### config.mk
export PLATFORM = ihp-sg13g2
export DESIGN_NAME = aes_decrypt_ctrl
export DESIGN_NICKNAME = d
export VERILOG_FILES = /design/src/rtl/aes_decrypt_ctrl.sv
export SDC_FILE = /design/constraint.sdc
export NUM_CORES = 1
export LEC_CHECK = 0
export BUFFER_PORTS_ARGS = -buffer_cell sg13g2_buf_2
export CORE_AREA = 30 30 93 96
export CTS_CLUSTER_DIAMETER = 50
export DETAILED_ROUTE_END_ITERATION = 7
export DIE_AREA = 0 0 123 126
export PLACE_DENSITY = 0.3
export SETUP_SLACK_MARGIN = 0.02
export SYNTH_ARGS = -nofsm -noshare
export SYNTH_HDL_FRONTEND = slang
export SYNTH_SLANG_ARGS = --single-unit
### constraint.sdc
create_clock -name clk -period 1.4 [get_ports clk]
set_clock_uncertainty 0.15 [all_clocks]
set_input_delay 0.14 -clock clk [delete_from_list [all_inputs] [get_ports clk]]
set_output_delay 0.14 -clock clk [all_outputs]
set_load 0.01 [all_outputs]
### src/rtl/aes_decrypt_ctrl.sv
// Sequencing controller for an iterative AES decryption datapath: one load,
// NROUNDS-1 shared inverse rounds, one final round, then a held result.
module aes_decrypt_ctrl #(
    parameter int NROUNDS = 10
) (
    input  logic       clk,
    input  logic       rst,
    input  logic       in_valid,
    output logic       in_ready,
    input  logic       abort,
    output logic       ld_en,
    output logic       round_en,
    output logic       final_en,
    output logic [3:0] rc,
    output logic       busy,
    output logic       out_valid,
    input  logic       out_ready
);

    typedef enum logic [1:0] {IDLE, ROUND, FINAL, HOLD} state_t;

    localparam logic [3:0] RC_START = 4'(NROUNDS - 1);

    state_t     state, state_nx;
    logic [3:0] cnt, cnt_nx;

    always_ff @(posedge clk or posedge rst) begin
        if (rst) begin
            state <= IDLE;
            cnt   <= 4'd0;
        end else begin
            state <= state_nx;
            cnt   <= cnt_nx;
        end
    end

    always_comb begin
        state_nx  = state;
        cnt_nx    = cnt;
        in_ready  = 1'b0;
        ld_en     = 1'b0;
        round_en  = 1'b0;
        final_en  = 1'b0;
        rc        = 4'd0;
        busy      = 1'b1;
        out_valid = 1'b0;
        case (state)
            IDLE: begin
                busy     = 1'b0;
                in_ready = 1'b1;
                cnt_nx   = 4'd0;
                // ld_en is combinational on in_valid, so gate it while reset is held
                if (in_valid && !rst) begin
                    ld_en    = 1'b1;
                    state_nx = ROUND;
                    cnt_nx   = RC_START;
                end
            end
            ROUND: begin
                round_en = 1'b1;
                rc       = cnt;
                if (abort) begin
                    state_nx = IDLE;
                    cnt_nx   = 4'd0;
                end else if (cnt <= 4'd1) begin
                    // <= rather than == keeps a corrupted zero count from wrapping
                    state_nx = FINAL;
                    cnt_nx   = 4'd0;
                end else begin
                    cnt_nx = cnt - 4'd1;
                end
            end
            FINAL: begin
                final_en = 1'b1;
                cnt_nx   = 4'd0;
                state_nx = abort ? IDLE : HOLD;
            end
            HOLD: begin
                out_valid = 1'b1;
                cnt_nx    = 4'd0;
                if (abort || out_ready) state_nx = IDLE;
            end
            default: begin
                busy     = 1'b0;
                state_nx = IDLE;
                cnt_nx   = 4'd0;
            end
        endcase
    end

endmodule

* Word level (Yosys, flattened, before mapping)
Index checks and enable logic that the tools add are counted.
Operators by class: equality and inequality tests 6, add/subtract/negate cells 1, reduce and logical (&&, ||, !) cells 6, order comparisons 1, mux-type cells 18
Operator list (number):
- 4-bit two-way mux | 4
- 4-bit one-hot mux with 3 select lines | 1
- 2-bit two-way mux | 5
- 2-bit one-hot mux with 4 select lines | 1
- 1-bit two-way mux | 7
- 2-bit equality test (second input constant) | 2
- 4-bit by 1-bit less-or-equal comparator with 1-bit output (second input constant) | 1
- 2-bit inequality test (second input constant) | 2
- 4-bit by 1-bit subtractor with 4-bit output (second input constant) | 1
- 3-bit inequality test (second input constant) | 1
- 3-bit AND reduction | 1
- 2-bit by 1-bit equality test with 1-bit output (second input constant) | 1
- 2-bit zero test | 1
- 2-bit OR reduction | 1
- 1-bit logical AND | 1
- 1-bit zero test | 1
- 1-bit logical OR | 1
Word-level totals: output and inout bits 10, logic and storage cells 34, bits in registers 6

* Depth between registers and ports, before layout
Gate-level depths: netlist (run 1).
depth after elaboration 4, depth in mapped cells 4, depth with buffers taken out 4

* Worst setup path after synthesis (run 1)
OpenSTA, ideal clock, no wires.
kind reg-to-output, start register state[1], end output port ld_en, slack 497 ps, path buffers 0, arrival 613 ps, cell stages (with the launch flop) 5, cell sequence dfrbpq_1 > or2_1 > inv_2 > nand3_1 > inv_1
Between the ends: cells in the longest elaborated chain, start to end 2
RTL lines:
- start: declaration | RTL line 24 | state_t state, state_nx;
- start signal: assignment | RTL line 32 | state <= state_nx;
- 2-bit zero test | RTL line 47 | case (state)
- 1-bit two-way mux | RTL line 47
- end: declaration | RTL line 11 | output logic ld_en,
No other way between the ends.

* Worst setup path in the final report (run 1)
Same ends and word-level chain as after synthesis.

==> results of run 1 <==
## where the power goes
group          switching, mW  internal [mW]  total, mW
logic                 0.0532         0.0492      0.102
registers             0.0169          0.260      0.277
clock network         0.0412         0.0421     0.0835
## timing repair
action	CTS	global route
hold endpoints to repair	1	0
setup buffers	0	0
hold buffers	1	0
setup endpoints to repair	0	0
## kinds of logic after synthesis
group	Yosys count	share of synthesized area, %
xor gates and xnor gates	1	2.589
buffers and inverters	4	5.178
AOI/OAI and AO/OA	5	8.408
and+or+nand+nor	18	31.39
DFF	6	52.43
## area by class of cell
cell class              count  area [µm²]  share of cell area (%)
clock buffers               3       27.22                   3.722
flip-flops and latches      6       293.9                   40.20
repair buffers             15       143.3                   19.60
multi-input cells          24       237.7                   32.51
inverters                   4       29.03                   3.970
## worst max-delay path: stages, from the launching register on
cell and delay, ps:
dfrbpq_1 230, or2_1 140, inv_2 30, nand3_1 160, inv_1 60, buf_2 90
## cell usage in the layout (no fill, tap or decap)
cell / netlist / routed
buf_2: 0 / 17
a21oi_1: 1 / 1
o21ai_1: 3 / 3
inv_1: 2 / 2
nor2_1: 2 / 2
and2_1: 5 / 5
dlygate4sd3_1: 0 / 1
nor2b_1: 1 / 1
nor2b_2: 1 / 1
nand2_1: 1 / 1
or2_1: 1 / 1
xor2_1: 1 / 1
inv_4: 1 / 1
inv_2: 1 / 1
or4_2: 1 / 1
a22oi_1: 1 / 1
nand3b_1: 1 / 1
nand3_1: 3 / 3
or3_1: 1 / 1
nor3_1: 1 / 1
dfrbpq_1: 6 / 6
## sequential cells by signal, indices dropped and copies added (netlist names)
name,cells
cnt,4
state,2
## routing by layer
metal	vias up	track usage, %	part of all wire, %	wire, µm
Metal1	156	-	-	-
Metal2	137	4.153	61	912
Metal3	0	1.936	39	573
Metal4	0	0	0	0
Metal5	-	0	0	0
## path summary, 6_finish.rpt
path / from / endpoint / slack [ps] / cells past startpoint
max: state[1] / ld_en / 240 / 5
min: rst / cnt[0] / 70 / 2
max reg2reg: state[0] / cnt[0] / 470 / 3
min reg2reg: cnt[3] / cnt[3] / 170 / 2
max in group asynchronous: rst / state[1] / 1010 / 2
min in group clk: in_valid / cnt[0] / 70 / 3
==> results.txt, run 1 <==
----------------------------------------------------
[Synthesis]
  Post-synthesis sequential area ratio ... 52.43%
  Top cells by area in the synthesized netlist ... dfrbpq_1 (52%), and2_1 (8.1%), nand3_1 (4.9%)
  Proportion of netlist area held by the largest area contributor ... 52.43%
  Cell taking the most area after synthesis ... dfrbpq_1
  Post-synthesis cell type count ... 19
  Number of nets in the synthesized netlist ... 39
  Most numerous cell in the Yosys netlist ... dfrbpq_1
  Total of warnings raised by yosys ... 1
  Syn Std Cell Area ... 560.7 µm²
  Average cell area after synthesis ... 16.49 µm²
  Gate Count Post-Synth ... 34
  Synthesis-stage register bit count ... 6
  Commonest cells in the netlist ... dfrbpq_1 (6), and2_1 (5), nand3_1 (3), o21ai_1 (3)
  Main synth FF type ... dfrbpq_1

[Detailed routing]
  Number of iterations in the first detailed-routing pass ... 3
  Routed wirelength normalized by instance count ... 28.56 µm
  1st-iter DRT viols ... 13
  Via count normalized by instance count ... 5.635
  Routed Antenna Nets ... 0
  DRC viols ... 0
  Total Wirelength ... 1485 µm
  Routed via count ... 293

[STA]
  Final setup violation count ... 0
  Share of the cycle needed by the critical path after routing ... 82.77%
  Final hold vios ... 0
  Min Tclk post-route ... 1159 ps
  Setup repair after global routing missed its margin ... no
  Setup total negative slack ... 0 ps
  Max_slew headroom ... 93.66%
  Final setup margin ... 241.3 ps
  Transition time at the pin with the least slew margin ... 158.9 ps
  Max-fanout violation count ... 0
  Slew Limit Fails ... 0
  Achievable clock frequency ... 863.0 MHz
  Minimum hold slack ... 65.57 ps

[Placed design]
  Post-detailed-placement cell area ... 687.7 µm²
  Number of I/O port buffers ... 14
  Placed cells ... 48
  Setup WS pre-CTS ... 397.8 ps
  Detailed-placement wirelength estimate ... 1206 µm
  Weighted congestion reported at the end of routability-driven placement ... 0.4836

[Power]
  Cell leakage power ... 204.7 nW
  Worst IR drop on VDD ... 2.155 mV
  Total Power ... 463.1 µW
  Power density normalized to cell area ... 633.3 nW/µm²

[Worst setup path]
  CP startpoint kind ... flop
  Arrival time worst endpoint ... 870 ps
  Critical path endpoint category ... output pin
  Required time worst endpoint ... 1110 ps
  Critical path class ... reg2out
  Largest driver fanout on the critical path ... 7

[Layout]
  Count of placed standard cells in the final layout, fillers left out ... 52
  Net total in the final layout ... 59
  Final core utilization ... 18.24%
  Final design area excluding fillers ... 731.2 µm²
  ANT cells ... 0
  Area growth from synthesis to layout ... 30.42%
  Number of fillers in the final layout ... 306
  Fraction of layout cells with a size suffix above 1 ... 40.38%

[Clocking]
  Clock tree from TritonCTS ... built
  Clock root buffer ... buf_2
  Post-CTS Resized ... 0
  H-tree levels ... 1
  CTS max path bufs ... 2
  Clock latency on the worst-skew pair ... 150 ps
  Post-CTS clock slew at the launch and capture registers of the worst setup and hold paths ... 40 ps
  Number of buffers created by CTS ... 3
  Clock sink count ... 6

[Global route]
  Vias in the first global route ... 335
  First-pass GRT wire length ... 2210 µm
  Largest net degree at the start of global routing ... 8
  GRT Overall Usage ... 1.450%
  Remaining global-route overflow ... 0
  Antenna violations before repair ... 0

[Floorplan]
  Starting Density ... 13.98%
  TAP cells ... 0
  Total Die Area ... 15500 µm²
  Core footprint ... 4010 µm²
  Overall die width ... 123 µm
  Row Count ... 17
  Height of the die ... 126 µm
  Boundary pin count ... 15

[Status]
  Run status ... finished clean

[Run]
  # Max-Cap Violations ... 0

[Hold path]
  Worst min-delay path class ... in2async

----------------------------------------------------
Note: power is estimated with default switching activity, not from simulation.
==> run 2, diff against run 1 <==
==> constraint.sdc (replaced) <==
create_clock -name clk -period 1.2 [get_ports clk]
set_clock_uncertainty 0.15 [all_clocks]
set_input_delay 0.12 -clock clk [delete_from_list [all_inputs] [get_ports clk]]
set_output_delay 0.12 -clock clk [all_outputs]
set_load 0.01 [all_outputs]
==> run 2 against run 1 <==
- global-route usage is 0.097 points lower
- wire length is 1.7% lower
- die area stayed put
- power is 16% higher
- critical path depth stayed put
- cell area is 2.0% higher
- clock power is 11% higher
- register-to-register slack worse by 220 ps
- sequential cell count stayed put
- sequential share of layout area is 0.78 points lower
- critical endpoint unchanged
- largest cell class unchanged
==> results.txt, run 2 (synthesized netlist as in run 1, its figures left out) <==
----------------------------------------------------
[Detailed routing]
  Total Wirelength ... 1460 µm (-1.7%)
  Number of iterations in the first detailed-routing pass ... 2 (-1)
  Routed wirelength normalized by instance count ... 27.04 µm (-5.3%)
  Routed Antenna Nets ... 0 (unchanged)
  1st-iter DRT viols ... 14 (+1)
  DRC viols ... 0 (unchanged)
  Via count normalized by instance count ... 5.296 (-6.0%)
  Routed via count ... 286 (-2.4%)

[Layout]
  Fraction of layout cells with a size suffix above 1 ... 38.89% (-1.5 points)
  Top reg by flops ... cnt
  Count of placed standard cells in the final layout, fillers left out ... 54 (+3.8%)
  Final core utilization ... 18.60% (+0.36 points)
  Largest registers ... cnt x4, state x2
  Area growth from synthesis to layout ... 33.01%
  Flip-flop count of the largest register after layout ... 4 (unchanged)
  Most used cells in the layout excluding fill and tap cells ... buf_2 (17), dfrbpq_1 (6), and2_1 (5), nand3_1 (3), o21ai_1 (3)
  Net total in the final layout ... 61 (+3.4%)
  ANT cells ... 0 (unchanged)
  Most common cell after layout, fill and taps aside ... buf_2

[Clocking]
  Clock root buffer ... buf_2
  Clock sink count ... 6 (unchanged)
  CTS max path bufs ... 2 (unchanged)
  Clock latency on the worst-skew pair ... 140 ps (about the same)
  Clock tree from TritonCTS ... built
  H-tree levels ... 1 (unchanged)
  Number of buffers created by CTS ... 3 (unchanged)
  Post-CTS clock slew at the launch and capture registers of the worst setup and hold paths ... 40 ps (about the same)

[Worst setup path]
  Required time worst endpoint ... 930 ps (-180 ps)
  Arrival time worst endpoint ... 810 ps (-60 ps)
  Critical path endpoint category ... output pin
  Largest driver fanout on the critical path ... 7 (unchanged)
  CP startpoint kind ... flop
  Critical path class ... reg2out

[Placed design]
  Weighted congestion reported at the end of routability-driven placement ... 0.4834 (about the same)
  Placed cells ... 48 (unchanged)
  Detailed-placement wirelength estimate ... 1189 µm (-1.5%)
  Number of I/O port buffers ... 14 (unchanged)
  Setup WS pre-CTS ... 203.7 ps (-194.2 ps)

[Floorplan]
  Core footprint ... 4010 µm² (unchanged)
  Row Count ... 17 (unchanged)
  Total Die Area ... 15500 µm² (unchanged)
  Overall die width ... 123 µm (unchanged)
  Boundary pin count ... 15 (unchanged)
  TAP cells ... 0 (unchanged)
  Starting Density ... 13.98% (unchanged)
  Height of the die ... 126 µm (unchanged)

[STA]
  Final setup violation count ... 0 (unchanged)
  Final setup margin ... 120.7 ps (-120.6 ps)
  Slew Limit Fails ... 0 (unchanged)
  Achievable clock frequency ... 926.5 MHz
  Min Tclk post-route ... 1079 ps
  Setup total negative slack ... 0 ps (unchanged)
  Final hold vios ... 0 (unchanged)
  Transition time at the pin with the least slew margin ... 148.8 ps (-10.07 ps)
  Max_slew headroom ... 94.07% (+0.40 points)
  Setup repair after global routing missed its margin ... no
  Share of the cycle needed by the critical path after routing ... 89.94%
  Max-fanout violation count ... 0 (unchanged)

[Power]
  Internal power ... 412.1 µW (+17%)
  Worst IR drop on VDD ... 3.553 mV (+65%)
  Clock group share of total power ... 17.3% (-0.7 points)
  Switch share ... 23.32% (-0.71 points)
  Power density normalized to cell area ... 721.1 nW/µm² (+14%)
  Cell leakage power ... 205.7 nW (+0.49%)
  Logic gate share of total power ... 22.5% (+0.4 points)
  Switching pwr ... 125.4 µW (+13%)
  Share of power burned in registers ... 60.2% (+0.3 points)

[Global route]
  GRT Overall Usage ... 1.353% (-0.097 points)
  Antenna violations before repair ... 0 (unchanged)
  First-pass GRT wire length ... 2037 µm (-7.8%)
  Remaining global-route overflow ... 0 (unchanged)
  Vias in the first global route ... 293 (-13%)
  Largest net degree at the start of global routing ... 8 (unchanged)

[Status]
  Run status ... finished clean

[Run]
  # Max-Cap Violations ... 0 (unchanged)

[Hold path]
  Worst min-delay path class ... in2async

----------------------------------------------------
## run 2: power by group through the flow
stage | logic [mW] | clock network [mW] | registers [mW]
5_1_grt | 0.134 | 0.102 | 0.327
2_1_floorplan | 0.0670 | 0 | 0.322
4_1_cts | 0.123 | 0.0950 | 0.325
6_report | 0.121 | 0.0929 | 0.324
3_3_place_gp | 0.123 | 0 | 0.328
3_5_place_dp | 0.121 | 0 | 0.328
## run 2: per-layer routing
metal,GRT usage (%),vias to the layer above,wire (µm)
Metal1,-,159,-
Metal2,3.675,127,869
Metal3,1.959,0,590
Metal4,0,0,0
Metal5,0,-,0
## run 2: per-stage QoR
stage | power, mW | hold WS, ps | cell area (µm²)
finish | 0.5377 | 57.79 | 745.7
global route | 0.5637 | 54.79 | 745.7
CTS | 0.5431 | 56.28 | 731.2
detailed placement | 0.4488 | 115.8 | 687.7
global placement | 0.4510 | 121.3 | 687.7
floorplan | 0.3885 | 25.85 | 560.7
## run 2: final timing paths
kind | slack, ps | start | cells past startpoint | endpoint
min reg2reg | 180 | cnt[3] | 2 | cnt[3]
max reg2reg | 250 | state[1] | 5 | cnt[0]
max | 120 | state[1] | 5 | ld_en
min | 60 | rst | 2 | cnt[1]
max in group asynchronous | 820 | rst | 2 | cnt[3]
min in group clk | 110 | out_ready | 4 | state[0]
## run 2: area by class of cell
class                      instances  area, µm²
clock buffer                       3      27.22
fill                             301       3264
timing repair buffer              17      157.9
inverter                           4      29.03
sequential                         6      293.9
multi-input combinational         24      237.7
## run 2: critical path: stages, from the launching register on
cell and delay, ps:
dfrbpq_1 230, or2_1 150, inv_2 30, nand3_1 110, inv_1 50, buf_2 90
## run 2: repair_timing
action	in CTS	in global routing
hold buffers	1	0
gates resized for setup	0	0
setup buffers	0	2
endpoints found under the setup margin	0	1
hold endpoints to repair	1	0
==> run 3, diff against run 2 <==
==> constraint.sdc (replaced) <==
create_clock -name clk -period 1.1 [get_ports clk]
set_clock_uncertainty 0.15 [all_clocks]
set_input_delay 0.11 -clock clk [delete_from_list [all_inputs] [get_ports clk]]
set_output_delay 0.11 -clock clk [all_outputs]
set_load 0.01 [all_outputs]
==> run 3 against run 2 <==
- count of clock-buffer cells in the layout stayed put
- largest cell class unchanged
- sequential power is 10% higher
- sequential cell count stayed put
- die area stayed put
- clock power is 9.8% higher
- cell area is 1.5% higher
==> results.txt, run 3 (synthesized netlist as in run 1, its figures left out) <==
----------------------------------------------------
[Status]
  Run status ... finished clean

[Layout]
  Largest registers ... cnt x4, state x2
  Most used cells in the layout excluding fill and tap cells ... buf_2 (17), and2_1 (5), dfrbpq_1 (4)
  Flip-flop count of the largest register after layout ... 4 (unchanged)
  Final core utilization ... 18.87% (+0.27 points)
  Top reg by flops ... cnt
  Fraction of layout cells with a size suffix above 1 ... 41.82% (+2.9 points)
  Area growth from synthesis to layout ... 34.95%
  Count of placed standard cells in the final layout, fillers left out ... 55 (+1.9%)
  ANT cells ... 0 (unchanged)
  Net total in the final layout ... 62 (+1.6%)
  Most common cell after layout, fill and taps aside ... buf_2

[Detailed routing]
  DRC viols ... 0 (unchanged)
  Routed via count ... 293 (+2.4%)
  Routed wirelength normalized by instance count ... 27.11 µm (+0.27%)
  Via count normalized by instance count ... 5.327 (+0.58%)
  Number of iterations in the first detailed-routing pass ... 4 (+2)
  Routed Antenna Nets ... 0 (unchanged)
  Total Wirelength ... 1491 µm (+2.1%)
  1st-iter DRT viols ... 33 (+19)

[Worst setup path]
  Worst R2R Path Depth ... 5 (unchanged)
  Largest driver fanout on the critical path ... 4 (-3)
  Arrival time worst endpoint ... 910 ps (+100 ps)
  End of the worst register-to-register path ... cnt[0]
  Critical path class ... in2reg
  CP startpoint kind ... input pin
  Critical path endpoint category ... flop
  Setup slack of the most critical reg-to-reg path ... 190 ps (-60 ps)
  Required time worst endpoint ... 960 ps (+30 ps)
  Reg-to-reg startpoint ... state[1]

[STA]
  Share of the cycle needed by the critical path after routing ... 95.48%
  Max-fanout violation count ... 0 (unchanged)
  Setup repair after global routing missed its margin ... no
  Min Tclk post-route ... 1050 ps
  Final hold vios ... 0 (unchanged)
  Max_slew headroom ... 94.30% (+0.23 points)
  Transition time at the pin with the least slew margin ... 143.0 ps (-5.757 ps)
  Setup total negative slack ... 0 ps (unchanged)
  Achievable clock frequency ... 952.1 MHz
  Final setup violation count ... 0 (unchanged)
  Minimum hold slack ... 48.26 ps (-9.533 ps)
  Slew Limit Fails ... 0 (unchanged)

[Global route]
  First-pass GRT wire length ... 2059 µm (+1.1%)
  GRT Overall Usage ... 1.347% (-0.0064 points)
  Vias in the first global route ... 284 (-3.1%)
  Remaining global-route overflow ... 0 (unchanged)
  Antenna violations before repair ... 0 (unchanged)
  Largest net degree at the start of global routing ... 8 (unchanged)

[Floorplan]
  TAP cells ... 0 (unchanged)
  Overall die width ... 123 µm (unchanged)
  Row Count ... 17 (unchanged)
  Total Die Area ... 15500 µm² (unchanged)
  Starting Density ... 13.98% (unchanged)
  Boundary pin count ... 15 (unchanged)
  Height of the die ... 126 µm (unchanged)
  Core footprint ... 4010 µm² (unchanged)

[Clocking]
  Post-CTS clock slew at the launch and capture registers of the worst setup and hold paths ... 40 ps (about the same)
  H-tree levels ... 1 (unchanged)
  Number of buffers created by CTS ... 3 (unchanged)
  Clock root buffer ... buf_2
  CTS max path bufs ... 2 (unchanged)
  Clock latency on the worst-skew pair ... 140 ps (about the same)
  Clock tree from TritonCTS ... built
  Clock sink count ... 6 (unchanged)

[Power]
  Switch share ... 23.20% (-0.12 points)
  Logic gate share of total power ... 23.0% (+0.5 points)
  Worst IR drop on VDD ... 1.836 mV (-48%)
  Share of power burned in registers ... 59.9% (-0.3 points)
  Cell leakage power ... 203.6 nW (-1.0%)
  Switching pwr ... 138.0 µW (+10%)
  Power density normalized to cell area ... 786.2 nW/µm² (+9.0%)
  Total Power ... 594.8 µW (+11%)
  Internal power ... 456.6 µW (+11%)
  Clock group share of total power ... 17.1% (-0.2 points)

[Run]
  # Max-Cap Violations ... 0 (unchanged)

[Placed design]
  Detailed-placement wirelength estimate ... 1196 µm (+0.62%)
  Placed cells ... 48 (unchanged)
  Number of I/O port buffers ... 14 (unchanged)
  Weighted congestion reported at the end of routability-driven placement ... 0.4812 (-0.46%)

[Hold path]
  Worst min-delay path class ... in2async

----------------------------------------------------
-- run 3: cell count changes in the layout (fill, tap and decap cells not counted) --
cell,before,now
buf_1,2,3
dfrbpq_1,6,4
dfrbpq_2,0,2
-- run 3: worst max path at each step --
stage          cells after the start     start  slack [ps]      to
2_1_floorplan                      4  state[1]         230   ld_en
3_3_place_gp                       5  state[1]          80   ld_en
3_5_place_dp                       5  state[1]         110   ld_en
4_1_cts                            5  state[1]          40   ld_en
5_1_grt                            4     abort          20  cnt[0]
6_report                           4     abort          50  cnt[0]
-- run 3: per-stage QoR --
| step | cell area [µm²] | setup WS (ps) |
|---|---|---|
| after global placement | 687.7 | 83.59 |
| after floorplan | 560.7 | 227.4 |
| after detailed placement | 687.7 | 114.1 |
| after global routing | 756.6 | 23.04 |
| final | 756.6 | 49.68 |
| after CTS | 738.5 | 39.53 |
-- run 3: power by group through the flow --
| stage | sequential (mW) | clock, mW | combinational [mW] |
|---|---|---|---|
| 5_1_grt | 0.359 | 0.114 | 0.153 |
| 2_1_floorplan | 0.351 | 0 | 0.0731 |
| 6_report | 0.357 | 0.102 | 0.137 |
| 3_3_place_gp | 0.357 | 0 | 0.136 |
| 4_1_cts | 0.353 | 0.105 | 0.135 |
| 3_5_place_dp | 0.357 | 0 | 0.131 |
-- run 3: worst max-delay path: stages --
cell	delay [ps]
dlygate4sd3_1	360
buf_2	90
or4_2	260
o21ai_1	90
-- run 3: timing repair --
| item | in CTS | in global routing |
|---|---|---|
| setup buffers | 1 | 2 |
| gates resized for setup | 0 | 2 |
| endpoints found under the setup margin | 1 | 5 |
| hold buffers | 1 | 0 |
| hold endpoints to repair | 2 | 0 |
| pin swaps | 1 | 0 |
-- run 3: area by class of cell --
| cell class | instances | area (µm²) |
|---|---|---|
| multi-input combinational | 24 | 237.7 |
| clock buffer | 3 | 27.22 |
| timing repair buffer | 18 | 165.1 |
| fill | 307 | 3253 |
| sequential | 6 | 297.6 |
| inverter | 4 | 29.03 |
-- run 3: per-layer routing --
layer   routed length, µm  share of wire, %  GRT usage, %  vias to the layer above
Metal2                896                60         3.914                      125
Metal5                  0                 0             0                        -
Metal3                551                37         1.756                        7
Metal4                 44               3.0             0                        0
Metal1                  -                 -             -                      161
